The PDK used here is IHP SG13G2 with a modified .lib file: the timing, capacitance and power values were changed, while the .lef, .gds and wire RC files are unchanged. All results below are for the modified .lib, and differ from what the original PDK gives.

===== src/rtl/player_hit_detector.sv =====
// Sprite-overlap hit detector: one collision pulse per hit, frame-counted invulnerability, game over after MAX_HITS.
// Optional blink strobe during invulnerability is built when PLAYER_HIT_BLINK_EN is defined.
`timescale 1ns/1ps

module player_hit_detector #(
    parameter int PULSE_LEN     = 4,
    parameter int INVULN_FRAMES = 60,
    parameter int MAX_HITS      = 5
) (
    input  logic       Clk,
    input  logic       reset_n,
    input  logic       vsync,
    input  logic       blank_n,
    input  logic       player_on,
    input  logic       enemy_on,
    input  logic       enable,
    output logic       player_collision,
    output logic       invuln,
    output logic       blink,
    output logic [3:0] hit_count,
    output logic       game_over
);

    localparam logic [1:0] ST_ARMED    = 2'd0;
    localparam logic [1:0] ST_PULSE    = 2'd1;
    localparam logic [1:0] ST_COOLDOWN = 2'd2;
    localparam logic [1:0] ST_DEAD     = 2'd3;

    localparam logic [3:0] PULSE_INIT = 4'(PULSE_LEN);
    localparam logic [7:0] FRAME_INIT = 8'(INVULN_FRAMES);
    localparam logic [3:0] MAX_COUNT  = 4'(MAX_HITS);

    logic       vsync_meta;
    logic       vsync_sync;
    logic       vsync_prev;
    logic       frame_tick;
    logic       ovl;
    logic       pixel_hit;
    logic       overlap_eval;
    logic [1:0] state;
    logic [1:0] state_nxt;
    logic [3:0] pulse_cnt;
    logic [3:0] pulse_cnt_nxt;
    logic [7:0] frame_cnt;
    logic [7:0] frame_cnt_nxt;
    logic [3:0] hit_count_nxt;

    // vsync is asynchronous to Clk: two-flop synchronizer, then a registered rising-edge detect.
    always_ff @(posedge Clk or negedge reset_n) begin
        if (!reset_n) begin
            vsync_meta <= 1'b0;
            vsync_sync <= 1'b0;
            vsync_prev <= 1'b0;
            frame_tick <= 1'b0;
        end else begin
            vsync_meta <= vsync;
            vsync_sync <= vsync_meta;
            vsync_prev <= vsync_sync;
            frame_tick <= vsync_sync & ~vsync_prev;
        end
    end

    assign pixel_hit    = blank_n & player_on & enemy_on;
    assign overlap_eval = ovl | pixel_hit;

    // The overlap seen on the tick cycle belongs to the frame being closed, so the latch simply clears.
    always_ff @(posedge Clk or negedge reset_n) begin
        if (!reset_n) begin
            ovl <= 1'b0;
        end else if (frame_tick) begin
            ovl <= 1'b0;
        end else if (pixel_hit) begin
            ovl <= 1'b1;
        end
    end

    always_comb begin
        state_nxt     = state;
        pulse_cnt_nxt = pulse_cnt;
        frame_cnt_nxt = frame_cnt;
        hit_count_nxt = hit_count;
        case (state)
            ST_ARMED: begin
                if (frame_tick && overlap_eval && enable) begin
                    if (hit_count < MAX_COUNT) begin
                        hit_count_nxt = hit_count + 4'd1;
                    end
                    pulse_cnt_nxt = PULSE_INIT;
                    state_nxt     = ST_PULSE;
                end
            end
            ST_PULSE: begin
                pulse_cnt_nxt = pulse_cnt - 4'd1;
                if (pulse_cnt <= 4'd1) begin
                    if (hit_count >= MAX_COUNT) begin
                        state_nxt = ST_DEAD;
                    end else begin
                        frame_cnt_nxt = FRAME_INIT;
                        state_nxt     = ST_COOLDOWN;
                    end
                end
            end
            ST_COOLDOWN: begin
                if (frame_tick) begin
                    frame_cnt_nxt = frame_cnt - 8'd1;
                    if (frame_cnt <= 8'd1) begin
                        state_nxt = ST_ARMED;
                    end
                end
            end
            default: begin
                state_nxt = ST_DEAD;
            end
        endcase
    end

    // Outputs are decoded from the next state so they change on the same edge as the state register.
    always_ff @(posedge Clk or negedge reset_n) begin
        if (!reset_n) begin
            state            <= ST_ARMED;
            pulse_cnt        <= 4'd0;
            frame_cnt        <= 8'd0;
            hit_count        <= 4'd0;
            player_collision <= 1'b0;
            invuln           <= 1'b0;
            game_over        <= 1'b0;
        end else begin
            state            <= state_nxt;
            pulse_cnt        <= pulse_cnt_nxt;
            frame_cnt        <= frame_cnt_nxt;
            hit_count        <= hit_count_nxt;
            player_collision <= (state_nxt == ST_PULSE);
            invuln           <= (state_nxt != ST_ARMED);
            game_over        <= (state_nxt == ST_DEAD);
        end
    end

`ifdef PLAYER_HIT_BLINK_EN
    // Solid during the pulse, then frame_cnt[2] gives a 4-frame on/off cadence through cooldown.
    always_ff @(posedge Clk or negedge reset_n) begin
        if (!reset_n) begin
            blink <= 1'b0;
        end else begin
            blink <= (state_nxt == ST_PULSE) |
                     ((state_nxt == ST_COOLDOWN) & frame_cnt_nxt[2]);
        end
    end
`else
    assign blink = 1'b0;
`endif

endmodule

===== config.mk =====
export PLATFORM = ihp-sg13g2
export DESIGN_NAME = player_hit_detector
export DESIGN_NICKNAME = d
export VERILOG_FILES = /design/src/rtl/player_hit_detector.sv
export SDC_FILE = /design/constraint.sdc
export NUM_CORES = 1
export LEC_CHECK = 0
export BUFFER_PORTS_ARGS = -buffer_cell sg13g2_buf_2
export CAP_MARGIN = 25
export CORE_MARGIN = 30
export CORE_UTILIZATION = 30
export DETAILED_ROUTE_END_ITERATION = 16
export HOLD_SLACK_MARGIN = 0.1
export LIB_FILES = /design/modified/sg13g2_stdcell_typ_1p20V_25C.lib
export MAX_ROUTING_LAYER = Metal4
export PLACE_DENSITY = 0.58
export SLEW_MARGIN = 20
export SYNTH_ARGS = -nofsm -noshare
export SYNTH_HDL_FRONTEND = slang
export SYNTH_SLANG_ARGS = --single-unit

===== constraint.sdc =====
create_clock -name Clk -period 1.76 [get_ports Clk]
set_input_delay 0 -clock Clk [delete_from_list [all_inputs] [get_ports Clk]]
set_output_delay 0 -clock Clk [all_outputs]
set_load 0.01 [all_outputs]

===== ihp-sg13g2_excerpts/config.mk =====
# Some lines of ihp-sg13g2/config.mk
# The design's config.mk overrides what is set with ?=.
export DONT_USE_CELLS += \
sg13g2_lgcp_1 \
sg13g2_sighold \
sg13g2_slgcp_1 \
sg13g2_dfrbp_2
export IO_PLACER_V ?= Metal2
export IO_PLACER_H ?= Metal3
export MIN_ROUTING_LAYER    ?= Metal2
export MAX_ROUTING_LAYER    ?= Metal5

===== ihp-sg13g2_excerpts/tech.lef =====
# Some lines of ihp-sg13g2/lef/sg13g2_tech.lef
LAYER Metal1
  TYPE ROUTING ;
  DIRECTION HORIZONTAL ;
  PITCH 0.42 ;
  WIDTH 0.16 ;
END Metal1
LAYER Metal2
  TYPE ROUTING ;
  DIRECTION VERTICAL ;
  PITCH 0.48 ;
  WIDTH 0.20 ;
END Metal2
LAYER Metal3
  TYPE ROUTING ;
  DIRECTION HORIZONTAL ;
  PITCH 0.42 ;
  WIDTH 0.20 ;
END Metal3
LAYER Metal4
  TYPE ROUTING ;
  DIRECTION VERTICAL ;
  PITCH 0.48 ;
  WIDTH 0.20 ;
END Metal4
LAYER Metal5
  TYPE ROUTING ;
  DIRECTION HORIZONTAL ;
  PITCH 0.42 ;
  WIDTH 0.20 ;
END Metal5
# Some lines of ihp-sg13g2/lef/sg13g2_stdcell.lef
SITE CoreSite
  CLASS CORE ;
  SIZE 0.48 BY 3.78 ;
END CoreSite

===== ihp-sg13g2_excerpts/setRC.tcl =====
# Some lines of ihp-sg13g2/setRC.tcl
# kohm/um and pF/um, for estimates until the routed wires are extracted.
set_layer_rc -layer Metal2 -resistance 2.53519E-03 -capacitance 1.69121E-04
set_layer_rc -layer Metal3 -resistance 1.54329E-03 -capacitance 1.82832E-04
set_layer_rc -layer Metal4 -resistance 6.31424E-04 -capacitance 1.66454E-04
set_layer_rc -layer Metal5 -resistance 6.84051E-04 -capacitance 8.57431E-05
set_wire_rc -signal -resistance 2.07259E-03 -capacitance 1.73072E-04
set_wire_rc -clock -resistance 2.48603E-03 -capacitance 1.44812E-04

===== ihp-sg13g2_excerpts/modified/cells.lib =====
/* modified .lib: these are not the original PDK's values */
/* An excerpt, not the whole library; the values are the modified ones that the flow read. Cells:
   for some kinds of gate, the type with the most instances after synthesis (run 1). Some cells of
   the worst setup path after layout (run 1) are included. Some of that path's arcs have their delay
   table, with only the index points near the path's slews and loads. Of an arc's conditions, only
   those that set its delay on the path are kept. Further tables are examples, with their first few
   index points only. Everything else is left out. */
/* /design/modified/sg13g2_stdcell_typ_1p20V_25C.lib (modified) */
library (sg13g2_stdcell_typ_1p20V_25C) {
  delay_model : table_lookup;
  capacitive_load_unit (1,pf);
  leakage_power_unit : "1pW";
  time_unit : "1ns";
  voltage_unit : "1V";
  nom_voltage : 1.2;
  power_lut_template (POWER_7x7ds1) {
    variable_1 : input_transition_time;
    variable_2 : total_output_net_capacitance;
  }
  lu_table_template (TIMING_DELAY_7x7ds1) {
    variable_1 : input_net_transition;
    variable_2 : total_output_net_capacitance;
  }
  power_lut_template (passive_POWER_7x1ds1) {
    variable_1 : input_transition_time;
  }
  cell (sg13g2_a21o_1) {
    area : 12.7008;
    cell_leakage_power : 205.785;
    pin (X) {
      direction : "output";
      function : "((A1*A2)+B1)";
      timing () {
        related_pin : "A2";
        timing_sense : positive_unate;
        timing_type : combinational;
        when : "!B1";
        cell_fall (TIMING_DELAY_7x7ds1) {
          index_1 ("0.0186, 0.0966, 0.174");
          index_2 ("0.001, 0.0234, 0.039");
          values ( \
            "0.130719, 0.214543, 0.261577", \
            "0.171345, 0.256025, 0.302978", \
            "0.199619, 0.286087, 0.333427" \
          );
        }
      }
      internal_power () {
        related_pin : "B1";
        rise_power (POWER_7x7ds1) {
          index_1 ("0.0186, 0.0966, 0.174");
          index_2 ("0.001, 0.0234");
          values ( \
            "0.00479014, 0.00510908", \
            "0.00451726, 0.00478794", \
            "0.00452269, 0.00470296" \
          );
        }
      }
    }
    pin (A1) {
      direction : "input";
      capacitance : 0.00220124;
    }
    pin (A2) {
      direction : "input";
      capacitance : 0.00227395;
    }
    pin (B1) {
      direction : "input";
      capacitance : 0.00213162;
    }
  }
  cell (sg13g2_and2_1) {
    area : 9.072;
    cell_leakage_power : 238.065;
    pin (X) {
      direction : "output";
      function : "(A*B)";
      timing () {
        related_pin : "A";
        timing_sense : positive_unate;
        timing_type : combinational;
        cell_rise (TIMING_DELAY_7x7ds1) {
          index_1 ("0.0186, 0.0966");
          index_2 ("0.001, 0.0234, 0.039");
          values ( \
            "0.078894, 0.160748, 0.212754", \
            "0.1172, 0.200212, 0.252128" \
          );
        }
      }
    }
    pin (A) {
      direction : "input";
      capacitance : 0.00239001;
    }
    pin (B) {
      direction : "input";
      capacitance : 0.00238395;
    }
  }
  cell (sg13g2_buf_2) {
    area : 9.072;
    pin (X) {
      direction : "output";
      function : "A";
      timing () {
        related_pin : "A";
        timing_sense : positive_unate;
        timing_type : combinational;
        cell_rise (TIMING_DELAY_7x7ds1) {
          index_1 ("0.0186, 0.0966, 0.174");
          index_2 ("0.001, 0.0468");
          values ( \
            "0.0470974, 0.10601", \
            "0.0785471, 0.138367", \
            "0.0988957, 0.15996" \
          );
        }
      }
    }
    pin (A) {
      direction : "input";
      capacitance : 0.00233114;
    }
  }
  cell (sg13g2_buf_4) {
    area : 14.5152;
    cell_leakage_power : 411.572;
    pin (X) {
      direction : "output";
      function : "A";
    }
    pin (A) {
      direction : "input";
      capacitance : 0.00329491;
    }
  }
  cell (sg13g2_dfrbpq_1) {
    area : 48.9888;
    cell_leakage_power : 714.722;
    pin (Q) {
      direction : "output";
      function : "IQ";
      timing () {
        related_pin : "CLK";
        timing_sense : non_unate;
        timing_type : rising_edge;
        cell_rise (TIMING_DELAY_7x7ds1) {
          index_1 ("0.0186, 0.0966");
          index_2 ("0.001, 0.0234, 0.039");
          values ( \
            "0.131302, 0.186107, 0.222492", \
            "0.162862, 0.21815, 0.254633" \
          );
        }
      }
    }
    pin (CLK) {
      direction : "input";
      capacitance : 0.00240962;
      internal_power () {
        rise_power (passive_POWER_7x1ds1) {
          index_1 ("0.0186, 0.0966");
          values ( \
            "0.00883744, 0.0085284" \
          );
        }
      }
    }
    pin (D) {
      direction : "input";
      capacitance : 0.00123507;
    }
    pin (RESET_B) {
      direction : "input";
      capacitance : 0.00442539;
    }
    ff (IQ,IQN) {
      clear : "RESET_B'";
      clocked_on : "CLK";
      next_state : "D";
    }
  }
  cell (sg13g2_dlygate4sd3_1) {
    area : 16.3296;
    pin (X) {
      direction : "output";
      function : "A";
      timing () {
        related_pin : "A";
        timing_sense : positive_unate;
        timing_type : combinational;
        cell_rise (TIMING_DELAY_7x7ds1) {
          index_1 ("0.0186, 0.0966, 0.174");
          index_2 ("0.001, 0.0234, 0.039");
          values ( \
            "0.289843, 0.355282, 0.39295", \
            "0.323962, 0.389433, 0.427033", \
            "0.349166, 0.414568, 0.452332" \
          );
        }
      }
    }
    pin (A) {
      direction : "input";
      capacitance : 0.00133656;
    }
  }
  cell (sg13g2_inv_1) {
    area : 5.4432;
    cell_leakage_power : 73.0837;
    pin (Y) {
      direction : "output";
      function : "!(A)";
      timing () {
        related_pin : "A";
        timing_sense : negative_unate;
        timing_type : combinational;
        cell_rise (TIMING_DELAY_7x7ds1) {
          index_1 ("0.0186, 0.0966, 0.174");
          index_2 ("0.001, 0.0234, 0.039");
          values ( \
            "0.0250889, 0.103574, 0.156327", \
            "0.0485967, 0.155402, 0.210257", \
            "0.0603403, 0.196457, 0.257709" \
          );
        }
      }
    }
    pin (A) {
      direction : "input";
      capacitance : 0.00263805;
    }
  }
  cell (sg13g2_mux2_2) {
    area : 19.9584;
    cell_leakage_power : 402.08;
    pin (X) {
      direction : "output";
      function : "(!S*A0)+(S*A1)";
      timing () {
        related_pin : "A0";
        timing_sense : positive_unate;
        timing_type : combinational;
        cell_rise (TIMING_DELAY_7x7ds1) {
          index_1 ("0.0186, 0.0966");
          index_2 ("0.001, 0.0468");
          values ( \
            "0.116115, 0.216413", \
            "0.164719, 0.265594" \
          );
        }
      }
    }
    pin (A0) {
      direction : "input";
      capacitance : 0.00285524;
    }
    pin (A1) {
      direction : "input";
      capacitance : 0.00296153;
    }
    pin (S) {
      direction : "input";
      capacitance : 0.00519345;
    }
  }
  cell (sg13g2_nand2_1) {
    area : 7.2576;
    cell_leakage_power : 119.431;
    pin (Y) {
      direction : "output";
      function : "!(A*B)";
    }
    pin (A) {
      direction : "input";
      capacitance : 0.00308795;
    }
    pin (B) {
      direction : "input";
      capacitance : 0.00318659;
    }
  }
  cell (sg13g2_nand3_1) {
    area : 9.072;
    pin (Y) {
      direction : "output";
      function : "!(A*B*C)";
      timing () {
        related_pin : "A";
        timing_sense : negative_unate;
        timing_type : combinational;
        cell_fall (TIMING_DELAY_7x7ds1) {
          index_1 ("0.0186, 0.0966");
          index_2 ("0.001, 0.0234, 0.039");
          values ( \
            "0.0364616, 0.149602, 0.226844", \
            "0.0576191, 0.180177, 0.257859" \
          );
        }
      }
    }
    pin (A) {
      direction : "input";
      capacitance : 0.00308135;
    }
    pin (B) {
      direction : "input";
      capacitance : 0.00322015;
    }
    pin (C) {
      direction : "input";
      capacitance : 0.00318771;
    }
  }
  cell (sg13g2_nor2_1) {
    area : 7.2576;
    cell_leakage_power : 117.751;
    pin (Y) {
      direction : "output";
      function : "!(A+B)";
      timing () {
        related_pin : "A";
        timing_sense : negative_unate;
        timing_type : combinational;
        cell_rise (TIMING_DELAY_7x7ds1) {
          index_1 ("0.0186, 0.0966");
          index_2 ("0.001, 0.0234, 0.039");
          values ( \
            "0.0373336, 0.153896, 0.233799", \
            "0.0583934, 0.181596, 0.261768" \
          );
        }
      }
    }
    pin (A) {
      direction : "input";
      capacitance : 0.0026758;
    }
    pin (B) {
      direction : "input";
      capacitance : 0.00256877;
    }
  }
  cell (sg13g2_o21ai_1) {
    area : 9.072;
    cell_leakage_power : 148.169;
    pin (Y) {
      direction : "output";
      function : "!((A1+A2)*B1)";
      timing () {
        related_pin : "A1";
        timing_sense : negative_unate;
        timing_type : combinational;
        cell_rise (TIMING_DELAY_7x7ds1) {
          index_1 ("0.0186, 0.0966");
          index_2 ("0.001, 0.0234, 0.039");
          values ( \
            "0.0842203, 0.28177, 0.41704", \
            "0.120139, 0.3226, 0.458227" \
          );
        }
      }
      internal_power () {
        related_pin : "B1";
        rise_power (POWER_7x7ds1) {
          index_1 ("0.0186, 0.0966, 0.174");
          index_2 ("0.001, 0.0234, 0.039");
          values ( \
            "0.00184697, 0.00240706, 0.00239875", \
            "0.00167971, 0.00214965, 0.00219215", \
            "0.00184142, 0.00199189, 0.0021406" \
          );
        }
      }
    }
    pin (A1) {
      direction : "input";
      capacitance : 0.00384357;
    }
    pin (A2) {
      direction : "input";
      capacitance : 0.00380828;
    }
    pin (B1) {
      direction : "input";
      capacitance : 0.00365898;
    }
  }
  cell (sg13g2_or2_1) {
    area : 9.072;
    cell_leakage_power : 199.917;
    pin (X) {
      direction : "output";
      function : "(A+B)";
      timing () {
        related_pin : "A";
        timing_sense : positive_unate;
        timing_type : combinational;
        cell_rise (TIMING_DELAY_7x7ds1) {
          index_1 ("0.0186, 0.0966");
          index_2 ("0.001, 0.0234, 0.039");
          values ( \
            "0.0529847, 0.115001, 0.155828", \
            "0.0879186, 0.150426, 0.191303" \
          );
        }
      }
    }
    pin (A) {
      direction : "input";
      capacitance : 0.00269094;
    }
    pin (B) {
      direction : "input";
      capacitance : 0.00250386;
    }
  }
  cell (sg13g2_tielo) {
    area : 7.2576;
    cell_leakage_power : 93.7138;
    pin (L_LO) {
      direction : "output";
      function : "0";
    }
  }
  cell (sg13g2_xnor2_1) {
    area : 14.5152;
    cell_leakage_power : 270.726;
    pin (Y) {
      direction : "output";
      function : "!(A^B)";
      timing () {
        related_pin : "A";
        timing_sense : non_unate;
        timing_type : combinational;
        cell_rise (TIMING_DELAY_7x7ds1) {
          index_1 ("0.0186, 0.0966, 0.174");
          index_2 ("0.001, 0.0234");
          values ( \
            "0.0478686, 0.164045", \
            "0.0721053, 0.192353", \
            "0.0871615, 0.216803" \
          );
        }
      }
    }
    pin (A) {
      direction : "input";
      capacitance : 0.00646506;
    }
    pin (B) {
      direction : "input";
      capacitance : 0.00585156;
    }
  }
}

(results with the modified .lib)
; ---- Word-level counts from Yosys, hierarchy flattened
; Cells that the tools add are included.
[op_classes]
n_eq_ne = 8
addsub = 3
bitwise_logic = 5
magnitude_cmp = 4
n_mux = 14
n_reduce_logical = 10
[ops]
columns = op, count
row1 = 8-bit 2-to-1 mux, 3
row2 = 8-bit case mux with 2 select lines, 1
row3 = "8-bit by 1-bit less-or-equal comparator with 1-bit output, second input constant", 1
row4 = 2-bit 2-to-1 mux, 4
row5 = "2-bit != test, second input constant", 4
row6 = 4-bit case mux with 2 select lines, 1
row7 = 2-bit nonzero test, 4
row8 = "8-bit by 1-bit subtractor with 8-bit output, second input constant", 1
row9 = 2-bit case mux with 3 select lines, 1
row10 = "4-bit by 1-bit adder with 4-bit output, second input constant", 1
row11 = "2-bit by 1-bit == test with 1-bit output, second input constant", 2
row12 = "2-bit == test, second input constant", 2
row13 = "4-bit by 3-bit greater-or-equal comparator with 1-bit output, second input constant", 1
row14 = "4-bit by 1-bit less-or-equal comparator with 1-bit output, second input constant", 1
row15 = "4-bit by 3-bit < comparator with 1-bit output, second input constant", 1
row16 = 4-bit 2-to-1 mux, 1
row17 = 4-bit AND reduction, 1
row18 = "4-bit by 1-bit subtractor with 4-bit output, second input constant", 1
row19 = 1-bit bitwise AND, 3
row20 = 1-bit 2-to-1 mux, 3
row21 = 3-bit AND reduction, 1
row22 = 1-bit logical AND, 2
row23 = 2-bit logical NOT, 1
row24 = 2-bit AND reduction, 1
row25 = 2 further kinds, 2
[totals]
out_inout_bits = 8
in_bits = 7
register_bits = 26
wordCells = 56

; ---- Longest topological paths before layout
; Gate-level depths: netlist (run 1).
[logic_depth]
word_depth = 8
ltp_mapped = 5
ltp_nobuf = 4

; ---- Worst setup path before layout (run 1)
; No wires, ideal clock.
[synth_path]
path_kind = reg2reg
from = register hit_count[0]
to = register frame_cnt[3]
synth_period_minus_slack_ns = 0.863
path_slack_ns = 0.897
stages_incl_launch_ff = 5
required_ns = 1.662
n_path_buf = 0
arrival_time_ns = 0.766
setup_time_ns = 0.098
path_cell_list = dfrbpq_1 -> o21ai_1 -> and3_1 -> and2_2 -> or3_2
[synth_via]
elab_chain_cells = 3
[synth_lines]
columns = item, line_no
row1 = "start, declared", 20  ; output logic [3:0] hit_count,
row2 = "start signal, assigned", 131  ; hit_count <= hit_count_nxt;
row3 = 4-bit by 3-bit greater-or-equal comparator with 1-bit output, 95  ; if (hit_count >= MAX_COUNT) begin
row4 = 2-bit != test (no line), --
row5 = 4-bit AND reduction (no line), --
row6 = "end signal, assigned", 130  ; frame_cnt <= frame_cnt_nxt;
row7 = "end, declared", 44  ; logic [7:0] frame_cnt;
; Every way passes these cells.
; A chain may end at the register's enable or synchronous reset.

; ---- Worst setup path in the final report (run 1)
[layout_path]
from = input blank_n
to = register pulse_cnt[1]
[layout_via]
elab_chain_cells = 7
[layout_lines]
columns = item, line_no
row1 = "start, declared", 13  ; input logic blank_n,
row2 = 1-bit bitwise AND (2 in a row), 63  ; assign pixel_hit = blank_n & player_on & enemy_on;
row3 = 1-bit bitwise OR, 64  ; assign overlap_eval = ovl | pixel_hit;
row4 = 1-bit logical AND (2 in a row), 84  ; if (frame_tick && overlap_eval && enable) begin
row5 = 2-bit != test (no line), --
row6 = 2-bit AND reduction (no line), --
row7 = "end signal, assigned", 129  ; pulse_cnt <= pulse_cnt_nxt;
row8 = "end, declared", 42  ; logic [3:0] pulse_cnt;
; Every way passes these cells.

; ---- The excerpt's cells in the synthesized netlist (run 1)
[synth_cells_by_type]
columns = lib_cell, count, area_um2
row1 = dfrbpq_1, 26, 1273.7
row2 = nand2_1, 8, 58.1
row3 = nor2_1, 8, 58.1
row4 = o21ai_1, 7, 63.5
row5 = a21o_1, 6, 76.2
row6 = or2_1, 6, 54.4
row7 = inv_1, 4, 21.8
row8 = xnor2_1, 3, 43.5
row9 = buf_4, 2, 29.0
row10 = and2_1, 2, 18.1
row11 = mux2_2, 1, 20.0
row12 = nand3_1, 1, 9.1
row13 = tielo, 1, 7.3
row14 = other types (15), 37, 419.1
row15 = total, 112, 2151.8

; ---- Worst setup path after layout (run 1), arc by arc
; Extracted parasitics: loads include the wires, and delays are computed at the effective capacitance, not at the whole load.
[layout_path_start]
path_kind = in2reg
port_arrival_ns = 0.0000
[layout_arcs]
columns = lib_cell, pins, edge_in_out, wire_delay_in_ns, in_slew_ns, load_cap_pF, cell_delay_ns
row1 = dlygate4sd3_1, A -> X, rise -> rise, 0.0001, 0.0002, 0.0030, 0.2876
row2 = buf_2, A -> X, rise -> rise, 0.0000, 0.0290, 0.0038, 0.0549
row3 = nand3_1, A -> Y, rise -> fall, 0.0000, 0.0172, 0.0063, 0.0630
row4 = a21o_1, A2 -> X, fall -> fall, 0.0001, 0.0607, 0.0302, 0.2570
row5 = a21o_1, A2 -> X, fall -> fall, 0.0006, 0.1361, 0.0158, 0.2424
row6 = a21o_1, A2 -> X, fall -> fall, 0.0002, 0.0854, 0.0030, 0.1730
[layout_path_end]
arrival_time_ns = 1.0788
required_ns = 1.8168
path_slack_ns = 0.7380

(results with the modified .lib)
==> impl.org, run 1 <==
** Worst setup path
- CP Cell Sequence :: dlygate4sd3_1 > buf_2 > nand3_1 > a21o_1 > a21o_1 > a21o_1
- Tracing the worst setup path back leads to its startpoint at blank_n.
- Source of the worst register-to-register timing path :: pulse_cnt[1]
- The largest individual stage delay along the critical path comes from the cell sg13g2_dlygate4sd3_1.
- Cells on worst reg2reg path :: 4
- Worst EP arrival :: 1.08 ns
- The worst setup path is captured at a flip-flop.
- Worst setup SP type :: input pin
- Along the worst path, the maximum fanout reaches 7.
- Flop-to-flop setup slack :: 0.74 ns
- Maximum single-stage delay on the critical path :: 0.29 ns
- Library cell appearing most often on the critical path :: sg13g2_a21o_1
- STA puts the critical path data required time at 1.82 ns.
- Worst Path Class, Setup :: in -> reg

** Route
- Wires add up to 3330 um.
- After detailed routing, the average wire length per cell comes to 24.3 um.
- Routed length on Metal4 :: between 30 and 40 um
- Before antenna repair, the detailed router went through 4 iterations.
- Via count :: 837
- Final ANT Viol Nets :: 0
- After detailed routing, the wire length on Metal2 is 1660 um.
- Summed over all nets, wire length on Metal3 after detailed routing comes to approximately 1600 um.
- Ratio of routed vias to standard cells :: 6.11
- After the first detailed-routing iteration, the DRC count stood at 67.
- DRC viols :: 0

** Layout
- The area growth from synthesis to layout is 11.3%.
- Filler-free cell count of the finished design :: 137
- Antenna fix cells :: 0
- Fraction of layout instances using a drive strength above 1 :: 0.168
- Fillers :: ~460
- Post-layout utilization of the core :: 0.343
- Number of nets in the final layout :: 144

** STA
- Across the routed clock network, the largest skew measured is 0.00346 ns.
- Adding up every negative setup slack in the final design gives 0 ns.
- Max-fanout violation count :: 0
- RSZ-0062 raised after global routing :: no
- Remaining max-slew budget at the tightest pin :: 0.902
- Shortest period the worst path allows :: 1.02 ns
- Final hold viol count :: 0
- For the pin with the worst max-slew slack, the measured transition is around 0.25 ns.
- Part of the cycle the worst path needs :: 0.581
- Setup slack closes at approximately 0.74 ns.
- The max-slew violation count is 0.
- Max Freq :: a little under 1 GHz
- Final setup violation count :: 0

** Global route
- For this run, global-route usage on Metal4 was measured as 0.
- The number of antenna violations at the first check in global routing came to 0.
- Pin count of the biggest net entering global routing :: 9
- Final global-route overflow total :: 0
- Via count of the first global-routing pass :: 895
- Global routing's busiest layer :: Metal2
- Total global-route track usage :: 0.0326
- For this run, global-route usage on Metal2 was measured as 0.0546.
- For this run, global-route usage on Metal3 was measured as 0.0407.
- The first global-routing pass estimated 5470 um of wire.

** Hold path
- The min-delay analysis places its worst path in the category reg -> reg.
- The worst hold path passes through 0 cells.
- The worst hold path begins at vsync_meta.

** Logic synthesis
- After synthesis, the share of cell area in mux cells is 0.0177.
- Synthesis produced a netlist with a net count of 119.
- Of the total synthesized cell area, the portion taken by AND, OR, NAND and NOR gates is 0.213.
- Sequential-to-total area share from yosys stat :: 0.592
- The synthesized design contains 26 register bits.
- Count of yosys warnings during synthesis :: 1
- Top area cells in the synthesized netlist :: sg13g2_dfrbpq_1, sg13g2_a21o_1, sg13g2_nor3_1
- The compound-cell area share of the yosys netlist is 0.0919.
- Cell type with the highest aggregate area in the netlist :: sg13g2_dfrbpq_1
- Post-Synthesis Cell Area :: 0.00215 mm2
- Main combinational cell family by area after synthesis :: simple AND/OR/NAND/NOR gates
- Counting distinct cell types in the post-synthesis netlist gives 28.
- Of the total synthesized cell area, the portion taken by XOR and XNOR cells is 0.0405.
- Area share of the leading cell type in the synthesized netlist :: 0.592
- The cell count after synthesis came out at 112.
- Syn Area/Cell :: 19.2 um2
- For this run, the leading register cell type out of synthesis is sg13g2_dfrbpq_1.

** Clock network
- TritonCTS created 5 clock buffers.
- The clock passes through at most 2 buffers.
- Clock sink count :: 26
- The cell sitting at the root of the clock tree is a sg13g2_buf_4.
- Post-CTS timing repair inserted 0 buffers for setup.
- Clock transition time at the flip-flop clock pins of the worst setup and hold paths :: 0.04 ns
- Clock latency reported for the late side of the worst-skew pair :: 0.16 ns
- Total number of H-tree levels :: 2
- TritonCTS built the clock tree.

** Run
- Max-cap violations in this run came to 0.

** Place
- Detailed placement ended at an HPWL of 2630 um.
- In this run, placement finished with an instance count of 126.
- In this run the tool buffered the top-level ports with 13 buffer cells.
- Routability-driven placement congestion ratio :: 0.627
- At the placement stage, the worst setup path has a slack of between 0.7 and 0.8 ns.

** Power and ir drop
- Peak supply drop :: 3.45 mV
- PD cells :: 581 mW/mm2
- In this run the static leakage power is approximately 0.47 uW.

** Outcome
- Result of the run :: finished, final reports clean

** Die
- The die is 145 um wide.
- Placement Rows :: 22
- The flow inserted 0 tap cells.
- 15 I/O pins were placed.
- Core Region :: 0.00699 mm2
- Initial core utilization :: 0.308
- Die span in y :: 145 um
- The die covers 0.0209 mm2.
==> metrics by stage <==
stage	hold WS [ns]	power [uW]	cell area, um2
finish	0.163	1390	2400
global route	0.168	1480	2400
CTS	0.164	1410	2400
detailed placement	0.0761	1200	2250
global placement	0.0768	1190	2250
floorplan	0.0271	1120	2150
==> flip-flops by register name (all words and copies together) (netlist names) <==
signal / flops
state: 2
vsync_sync: 1
vsync_meta: 1
frame_tick: 1
player_collision: 1
ovl: 1
pulse_cnt: 4
invuln: 1
frame_cnt: 8
vsync_prev: 1
game_over: 1
hit_count: 4
==> layout by cell type, fill, tap and decap left out, types with 4 or more instances in the layout <==
cell type / Yosys / routed
sg13g2_nor3_1: 7 / 7
sg13g2_dfrbpq_1: 26 / 26
sg13g2_o21ai_1: 7 / 7
sg13g2_buf_4: 2 / 5
sg13g2_nor4_1: 4 / 4
sg13g2_buf_1: 2 / 6
sg13g2_dlygate4sd3_1: 0 / 4
sg13g2_buf_2: 0 / 13
sg13g2_a21o_1: 6 / 6
sg13g2_inv_1: 4 / 6
sg13g2_nor2_1: 8 / 8
sg13g2_a21oi_1: 4 / 4
sg13g2_nand2_1: 8 / 8
sg13g2_or2_1: 6 / 6
==> cells in the mapped netlist (3+ instances only) <==
| master | instances |
|---|---|
| sg13g2_dfrbpq_1 | 26 |
| sg13g2_nand2_1 | 8 |
| sg13g2_nor2_1 | 8 |
| sg13g2_nor3_1 | 7 |
| sg13g2_o21ai_1 | 7 |
| sg13g2_a21o_1 | 6 |
| sg13g2_or2_1 | 6 |
| sg13g2_a21oi_1 | 4 |
| sg13g2_inv_1 | 4 |
| sg13g2_nor4_1 | 4 |
| sg13g2_nor2b_1 | 3 |
| sg13g2_or3_2 | 3 |
| sg13g2_xnor2_1 | 3 |
| sg13g2_xor2_1 | 3 |
==> worst paths after layout <==
path                                      to
worst max-delay path            pulse_cnt[1]
worst min-delay path              vsync_sync
worst max register to register  frame_cnt[2]
worst min register to register    vsync_sync
max in group asynchronous       frame_cnt[2]
min in group asynchronous       hit_count[1]
==> what timing repair did <==
item,CTS,global route
resized for setup,0,0
hold endpoints to repair,6,0
hold buffers,4,0
==> where the power goes <==
part           total [uW]  switching (uW)  internal (uW)
clock network         193             113           79.5
logic                 301             147            154
registers             898            86.4            811
total                1390             346           1040
==> logic make-up (layout without fill, tap and decap cells) <==
kind of cell           count (synthesis)  in the layout
AND/OR/NAND/NOR                       49             49
flip-flops                            26             26
AO/OA/AOI/OAI                         19             19
multiplexers                           2              2
other                                  1              1
buffers and inverters                  9             34
XOR/XNOR                               6              6
==> routing by layer <==
metal,vias up,part of all wire
Metal5,-,0
Metal4,0,0.011
Metal3,11,0.49
Metal2,372,0.50
Metal1,454,-
==> layout make-up <==
cell class              count  area, um2  area share
inverters                   4       21.8     0.00909
repair buffers             23        227      0.0947
multi-input cells          76        782       0.327
clock inverters             2       10.9     0.00455
flip-flops and latches     26       1270       0.532
tie cells                   1       7.26     0.00303
clock buffers               5       72.6      0.0303
==> critical path, delay by kind of cell <==
family,cells,cell delay (ns)
AO/OA/AOI/OAI,3,0.67
buffers and inverters,2,0.34
AND/OR/NAND/NOR,1,0.06
Power figures use the tool's default switching activity.
==> run 2, diff against run 1 <==
- PLACE_DENSITY: 0.58 -> 0.6
- clock period: 1.76 -> 0.9 ns (I/O delays scaled with it)
(results with the modified .lib)
==> impl.org, run 2 (synthesis results as in run 1) <==
** Die
- IO Count :: 15 (unchanged)
- Core Region :: 0.00699 mm2 (unchanged)
- The initial core utilization was 0.308 (unchanged).
- The total number of tap cells was 0 (unchanged).
- Die span in y :: 145 um (unchanged)
- The floorplan row count came to 22 (unchanged).
- Overall die area :: 0.0209 mm2 (unchanged)
- Die X :: 145 um (unchanged)

** Route
- The detailed-route via count was 899 (+7.4%).
- The total routed wirelength was 3410 um (+2.4%).
- Average wire per cell in the routed design :: 22.9 um (-5.9%)
- Final ANT Viol Nets :: 0 (unchanged)
- The detailed-route DRC error count was 0 (unchanged).
- 1st-pass router iterations :: 4 (unchanged)
- Ratio of routed vias to standard cells :: 6.03 (-1.2%)
- The number of DRC markers in iteration 0 was 41 (-39%).

** Layout
- Ranked by flip-flop count, first place goes to frame_cnt.
- Layout area overhead :: 16.4%
- The top cell types in the final layout, fill and taps aside, are sg13g2_dfrbpq_1, sg13g2_buf_1, sg13g2_buf_2, sg13g2_nor2_1, sg13g2_nand2_1.
- Most common cell after layout, fill and taps aside :: sg13g2_dfrbpq_1
- The share of post-route cells with drive strength above 1 is 0.181 (+0.0133).
- Registers with the highest flip-flop counts :: frame_cnt x8, hit_count x4, pulse_cnt x4
- Fillers :: 454 (-0.87%)
- Flip-flop count of the largest register after layout :: 8 (unchanged)
- The number of nets in the final layout was 156 (+8.3%).
- The count of inserted antenna diode cells is 0 (unchanged).

** Place
- Port buffer count :: 13 (unchanged)
- Routability-driven placement congestion ratio :: 0.621 (-0.89%)
- The half-perimeter wire length of the detailed placement result came to 2620 um (-0.30%).

** STA
- The max-slew violation count is 0 (unchanged).
- Max Freq :: roughly 1.2 GHz
- Remaining max-slew budget at the tightest pin :: 0.926 (+0.0239)
- The max-fanout violation count is 0 (unchanged).
- The setup-violating endpoint count in the final report was 0 (unchanged).
- Shortest period the worst path allows :: 0.846 ns
- The measured slew at the worst slew-check pin is 0.186 ns (-0.0598 ns).
- The post-route clock skew came to 0.00258 ns (-0.000879 ns).
- Part of the cycle the worst path needs :: 0.940
- Final hold viol count :: 0 (unchanged)
- The total negative setup slack came to 0 ns (unchanged).
- RSZ-0062 raised after global routing :: no

** Hold path
- Number of instances on the worst hold path :: 0 (unchanged)
- Class of the worst hold path :: reg -> reg

** Worst setup path
- The required time of the critical path came to 0.96 ns (-0.86 ns).
- Depth of the critical timing path with buffers and inverters included :: 5 (-1)
- The depth of the worst register-to-register path was 5 (+1).
- On the critical path the largest part of the delay comes from compound AO/OA/AOI/OAI gates.
- The data arrival time at the worst-slack endpoint is 0.90 ns (-0.18 ns).
- Maximum single-stage delay on the critical path :: 0.18 ns (-0.11 ns)
- The worst setup path is captured at a flip-flop.
- CP Cell Sequence :: nand2_1 > a21o_1 > buf_1 > o21ai_1 > and2_1
- The worst path buffer plus inverter count is 1 (-1).
- The largest individual stage delay along the critical path comes from the cell sg13g2_dfrbpq_1.
- The worst setup path is of the reg -> reg kind.
- Worst setup SP type :: flip-flop
- The largest driver fanout on the critical path was 6 (-1).

** Clock network
- Root cell of the clock tree :: sg13g2_buf_4
- The clock network latency to the later pin of the worst-skew pair was 0.16 ns (about the same).
- Clock transition time at the flip-flop clock pins of the worst setup and hold paths :: 0.04 ns (about the same)
- The TritonCTS buffer count came to 5 (unchanged).
- Total number of H-tree levels :: 2 (unchanged)
- The deepest clock path buffer count was 2 (unchanged).
- TritonCTS built the clock tree.
- Clock sink count :: 26 (unchanged)

** Power and ir drop
- The net switching share of the total power was 0.252 (+0.00289).
- Switching power summed over all nets :: 697 uW (+100%)
- Peak supply drop :: 10.2 mV (+200%)
- The leakage power figure was 0.464 uW (-1.9%).
- The sequential share of power was 0.625 (-0.020).
- The clock network power share is 0.135 (-0.004).
- Tot Pwr :: 2770 uW (+99%)
- Int Power :: 2070 uW (+98%)
- The part of the total power dissipated in combinational logic is 0.240 (+0.024).
- The power density relative to cell area was 1110 mW/mm2 (+90%).

** Global route
- Global routing's busiest layer :: Metal2
- GR Metal4 Demand/Resource :: 0 (unchanged)
- Number of antenna violations at the first check in global routing :: 0 (unchanged)
- Final global-route overflow total :: 0 (unchanged)
- The via count of the first global-routing pass was 947 (+5.8%).
- Total global-route track usage :: 0.0312 (-0.00135)
- Metal3 layer usage reported by global route :: 0.0445 (+0.00378)
- The largest net degree at the start of global routing is 9 (unchanged).
- Global-route wire length before repair :: 5350 um (-2.2%)
- The fraction of Metal2 tracks used by global routing came to 0.0453 (-0.00930).

** Outcome
- Result of the run :: finished, final reports clean

** Run
- The count of max-cap constraint violations is 0 (unchanged).
## run 2: cell count changes in the layout (fill, tap and decap cells not counted)
cell / before / now
sg13g2_dfrbpq_1: 26 / 25
sg13g2_nor3_1: 7 / 6
sg13g2_dfrbpq_2: 0 / 1
sg13g2_dlygate4sd3_1: 4 / 3
sg13g2_buf_1: 6 / 19
sg13g2_nor4_2: 0 / 2
sg13g2_nor4_1: 4 / 2
sg13g2_nor3_2: 0 / 1
## run 2: final timing paths
check                      startpoint          endpoint  slack [ns]
max reg2reg                frame_tick          state[0]        0.05
min in group asynchronous     reset_n      hit_count[2]        0.33
max                        frame_tick          state[0]        0.05
min reg2reg                vsync_meta        vsync_sync        0.17
max in group asynchronous     reset_n  player_collision        0.34
min                        vsync_meta        vsync_sync        0.17
## run 2: power by group through the flow
stage / clock network (uW) / logic (uW) / registers [uW]
5_1_grt: 421 / 742 / 1750
4_1_cts: 390 / 651 / 1730
6_report: 374 / 666 / 1730
2_1_floorplan: 0 / 449 / 1730
3_3_place_gp: 0 / 630 / 1740
3_5_place_dp: 0 / 637 / 1750
## run 2: final cells by class
class	instances	area [um2]	area share
sequential	26	1280	0.509
multi-input combinational	76	811	0.324
timing repair buffer	35	305	0.122
clock buffer	5	72.6	0.0290
inverter	4	21.8	0.00870
clock inverter	2	10.9	0.00435
tie	1	7.26	0.00290
## run 2: worst register-to-register path, delay by kind of cell (launching register included)
family | cells | stage delay, ns
AO/OA/AOI/OAI | 2 | 0.29
flip-flops | 1 | 0.18
AND/OR/NAND/NOR | 2 | 0.17
buffers and inverters | 1 | 0.11
## run 2: stage by stage
stage	cells	setup WS [ns]	hold slack, ns	util	area, um2
3_5_place_dp	138	0.0290	0.0775	0.334	2330
5_1_grt	149	0.00132	0.175	0.358	2500
6_report	149	0.0544	0.166	0.358	2500
3_3_place_gp	138	0.0322	0.0776	0.334	2330
2_1_floorplan	112	0.0367	0.0271	-	2150
4_1_cts	148	0.0190	0.169	0.353	2470
## run 2: routing by layer
metal | wire length (um) | up-vias | share of wire
Metal2 | 1580 | 408 | 0.46
Metal4 | 54 | 0 | 0.016
Metal5 | 0 | - | 0
Metal1 | - | 474 | -
Metal3 | 1770 | 17 | 0.52
## run 2: repair_timing
item	4_1_cts	5_1_grt
setup buffers	0	1
endpoints found under the hold margin	7	0
hold buffers	3	0
setup endpoints to repair	0	8
resized for setup	0	4
==> run 3, diff against run 2 <==
- ABC_AREA: unset -> 1
(results with the modified .lib)
==> impl.org, run 3 <==
** Logic synthesis
- The commonest cells after synthesis are sg13g2_nand2_1, sg13g2_dfrbpq_1, sg13g2_nand3_1.
- The sequential fraction of the synthesis area came to 0.550 (-0.0418).
- The average cell area after synthesis was 15.4 um2 (-20%).
- Cells after Synth :: 150 (+34%)
- Cell type with the highest aggregate area in the netlist :: sg13g2_dfrbpq_1
- Top area cells in the synthesized netlist :: sg13g2_dfrbpq_1, sg13g2_nand2_1, sg13g2_nand3_1
- Synth Flop Type :: sg13g2_dfrbpq_1
- The synthesized flop and latch total came to 26 (unchanged).
- The total of warnings raised by yosys came to 1 (unchanged).
- The fraction of synthesized cell area taken by the top area cell type is 0.550 (-0.0418).
- Post-Synthesis Cell Area :: 0.00232 mm2 (+7.6%)
- Most common cell in the netlist :: sg13g2_nand2_1
- Post-synthesis cell type count :: 22 (-21%)
- Net count after synthesis :: 157 (+32%)

** Clock network
- Clock latency reported for the late side of the worst-skew pair :: 0.15 ns (about the same)
- The deepest clock path buffer count is 2 (unchanged).
- Clock tree synthesis selected as its root buffer the cell sg13g2_buf_4.
- Clock sink count :: 26 (unchanged)
- The number of buffers inserted to repair setup after CTS is 0 (unchanged).
- Number of buffers created by CTS :: 5 (unchanged)
- Clock transition time at the flip-flop clock pins of the worst setup and hold paths :: 0.04 ns (about the same)
- Total number of H-tree levels :: 2 (unchanged)
- TritonCTS built the clock tree.

** STA
- Remaining max-slew budget at the tightest pin :: 0.923 (-0.00332)
- Shortest period the worst path allows :: 0.787 ns (-0.0584 ns)
- Worst Clk Skew :: 0.00232 ns (-0.000261 ns)
- The setup-violating endpoint count in the final report was 0 (unchanged).
- The total negative setup slack was 0 ns (unchanged).
- The max-slew violation count was 0 (unchanged).
- The highest clock rate was 1.27 GHz (+7.4%).
- The measured slew at the worst slew-check pin is 0.194 ns (+0.00833 ns).
- Part of the cycle the worst path needs :: 0.875 (-0.0649)
- Max-fanout violation count :: 0 (unchanged)
- The count of endpoints failing hold in the final timing report was 0 (unchanged).
- RSZ-0062 raised after global routing :: no

** Layout
- The count of inserted antenna diode cells was 0 (unchanged).
- Most common cell after layout, fill and taps aside :: sg13g2_nand2_1
- Fillers :: 523 (+15%)
- Flip-flop count of the largest register after layout :: 8 (unchanged)
- Fraction of layout instances using a drive strength above 1 :: 0.188 (+0.00664)
- Number of nets in the final layout :: 188 (+21%)
- Registers with the highest flip-flop counts :: frame_cnt x8, hit_count x4, pulse_cnt x4
- The register with the most flip-flops in the final layout is frame_cnt.
- The final cell count without fillers came to 181 (+21%).
- Area used by sequential logic in the layout :: 0.00127 mm2 (-0.14%)
- Highest-count cells in the layout ignoring fill and taps :: sg13g2_nand2_1, sg13g2_dfrbpq_1, sg13g2_nand3_1
- The area used by multi-input combinational logic came to 889 um2 (+9.6%).
- The area growth from synthesis to layout is 13.5%.

** Power and ir drop
- The overall power after layout was 3240 uW (+17%).
- PD cells :: 1230 mW/mm2 (+11%)
- Cell leakage power :: 0.504 uW (+8.6%)
- The maximum vdd drop came to 12.3 mV (+21%).

** Worst setup path
- The required time of the critical path is 0.96 ns (about the same).
- The worst setup path is launched from a flip-flop.
- On the critical path, the stage with the largest delay is an instance of sg13g2_dfrbpq_1.
- The data arrival time at the worst-slack endpoint came to 0.84 ns (-0.06 ns).
- Maximum fanout along the worst path :: 8 (+2)
- The endpoint identified for the worst register-to-register timing path is frame_cnt[0].
- Maximum single-stage delay on the critical path :: 0.20 ns (+0.02 ns)
- In this run the critical register-to-register path is launched from state[0].
- STA classifies the critical path endpoint as a flip-flop.
- Worst Path Class, Setup :: reg -> reg
- CP Buf/Inv Count :: 1 (unchanged)
- Grouping stages by cell kind, the critical path spends the most delay in simple AND/OR/NAND/NOR gates.
- CP Cell Sequence :: nand2_2 > inv_2 > nand2_1 > nand2b_1 > nand2_2 > nand3b_1 > nand2_1
- Cells on worst reg2reg path :: 7 (+2)
- The worst-case register-to-register setup slack is 0.11 ns (+0.06 ns).

** Die
- Placement Rows :: 23 (+4.5%)
- Core Region :: 0.00760 mm2 (+8.7%)
- The overall die area is 0.0219 mm2 (+4.4%).
- The count of boundary I/O pins was 15 (unchanged).
- Die X :: 148 um (+2.2%)
- The total number of tap cells came to 0 (unchanged).
- The die extent in y is 148 um (+2.2%).
- The initial core utilization was 0.305 (-0.00323).

** Hold path
- The min-delay analysis places its worst path in the category in -> reg.
- Worst Hold Launch :: enable
- The instance count along the most critical hold path came to 6 (+6).
- The path with the worst hold slack has its endpoint at pulse_cnt[0].

** Global route
- Pin count of the biggest net entering global routing :: 9 (unchanged)
- Final global-route overflow total :: 0 (unchanged)
- The fraction of Metal2 tracks used by global routing is 0.0602 (+0.0150).
- The Metal4 routing resource usage after global routing is 0 (unchanged).
- The number of antenna violations at the first check in global routing came to 0 (unchanged).
- In this run the most used layer during global routing was Metal2.
- Metal3 layer usage reported by global route :: 0.0376 (-0.00693)
- Global-route wire length before repair :: 5700 um (+6.6%)
- Total global-route track usage :: 0.0331 (+0.00185)
- Via count of the first global-routing pass :: 973 (+2.7%)

** Place
- Dpl cells :: 170 (+23%)
- Post-DP HPWL :: 2830 um (+8.1%)
- Port buffer count :: 13 (unchanged)
- Routability-driven placement congestion ratio :: 0.599 (-3.6%)

** Outcome
- The run finished with clean final reports.

** Route
- Ratio of routed vias to standard cells :: 5.37 (-11%)
- The antenna violation net count after detailed routing is 0 (unchanged).
- Average wire per cell in the routed design :: 19.8 um (-14%)
- Violation count after the first detailed-route iteration :: 37 (-9.8%)
- The total routed wirelength came to 3580 um (+5.1%).
- Via count :: 972 (+8.1%)
- The detailed-route DRC error count came to 0 (unchanged).
- The first-pass iteration count of the detailed router was 4 (unchanged).

** Run
- The count of max-cap constraint violations was 0 (unchanged).
run 3: layout make-up:
cell class	instances	area share
inverter	18	0.0442
clock inverter	2	0.00414
timing repair buffer	27	0.0981
multi-input combinational	102	0.338
sequential	26	0.485
clock buffer	5	0.0276
tie	1	0.00276
run 3: cells by family (layout without fill, tap and decap cells):
group           after synthesis  after routing  share of synthesized area
xor+xnor                      3              3                     0.0188
compound gates                1              1                    0.00392
flops                        26             26                      0.550
buf+inv                      21             52                     0.0627
simple gates                 98             98                      0.361
other cells                   1              1                    0.00313
run 3: timing repair:
action,4_1_cts,5_1_grt
endpoints found under the hold margin,5,0
endpoints found under the setup margin,0,2
resized for setup,0,1
hold buffers,4,0
run 3: per-stage QoR:
stage / setup WS, ns / hold slack, ns / utilization / instance area [um2]
after global routing: 0.00398 / 0.150 / 0.346 / 2630
after floorplan: 0.168 / 0.0271 / - / 2320
after CTS: 0.0868 / 0.142 / 0.346 / 2630
after detailed placement: 0.0926 / 0.0763 / 0.326 / 2480
after global placement: 0.104 / 0.0759 / 0.326 / 2480
final: 0.113 / 0.147 / 0.346 / 2630
run 3: where the power goes:
part | switching, uW | internal, uW | total [uW]
combinational | 569 | 472 | 1040
clock | 212 | 155 | 368
sequential | 185 | 1640 | 1830
total | 966 | 2270 | 3240
run 3: how the worst max path moves through the flow:
| stage | startpoint | endpoint | slack, ns | depth (start not counted) |
|---|---|---|---|---|
| 3_5_place_dp | state[0] | frame_cnt[6] | 0.09 | 7 |
| 2_1_floorplan | frame_tick | hit_count[0] | 0.17 | 6 |
| 4_1_cts | state[1] | frame_cnt[3] | 0.09 | 8 |
| 6_report | state[0] | frame_cnt[0] | 0.11 | 7 |
| 5_1_grt | pulse_cnt[2] | frame_cnt[0] | 0.004 | 6 |
| 3_3_place_gp | state[0] | frame_cnt[6] | 0.10 | 7 |
run 3: worst min-delay path, stage by stage:
cell and delay (ns):
sg13g2_buf_2 0.05, sg13g2_nand2_2 0.03, sg13g2_inv_2 0.03, sg13g2_nand3_1 0.04, sg13g2_nand3_1 0.06, sg13g2_nand2_1 0.03
run 3: routing by layer:
layer   vias to the layer above  routed length (um)
Metal1                      552                   -
Metal2                      412                2000
Metal3                        8                1530
Metal4                        0                  54
Metal5                        -                   0
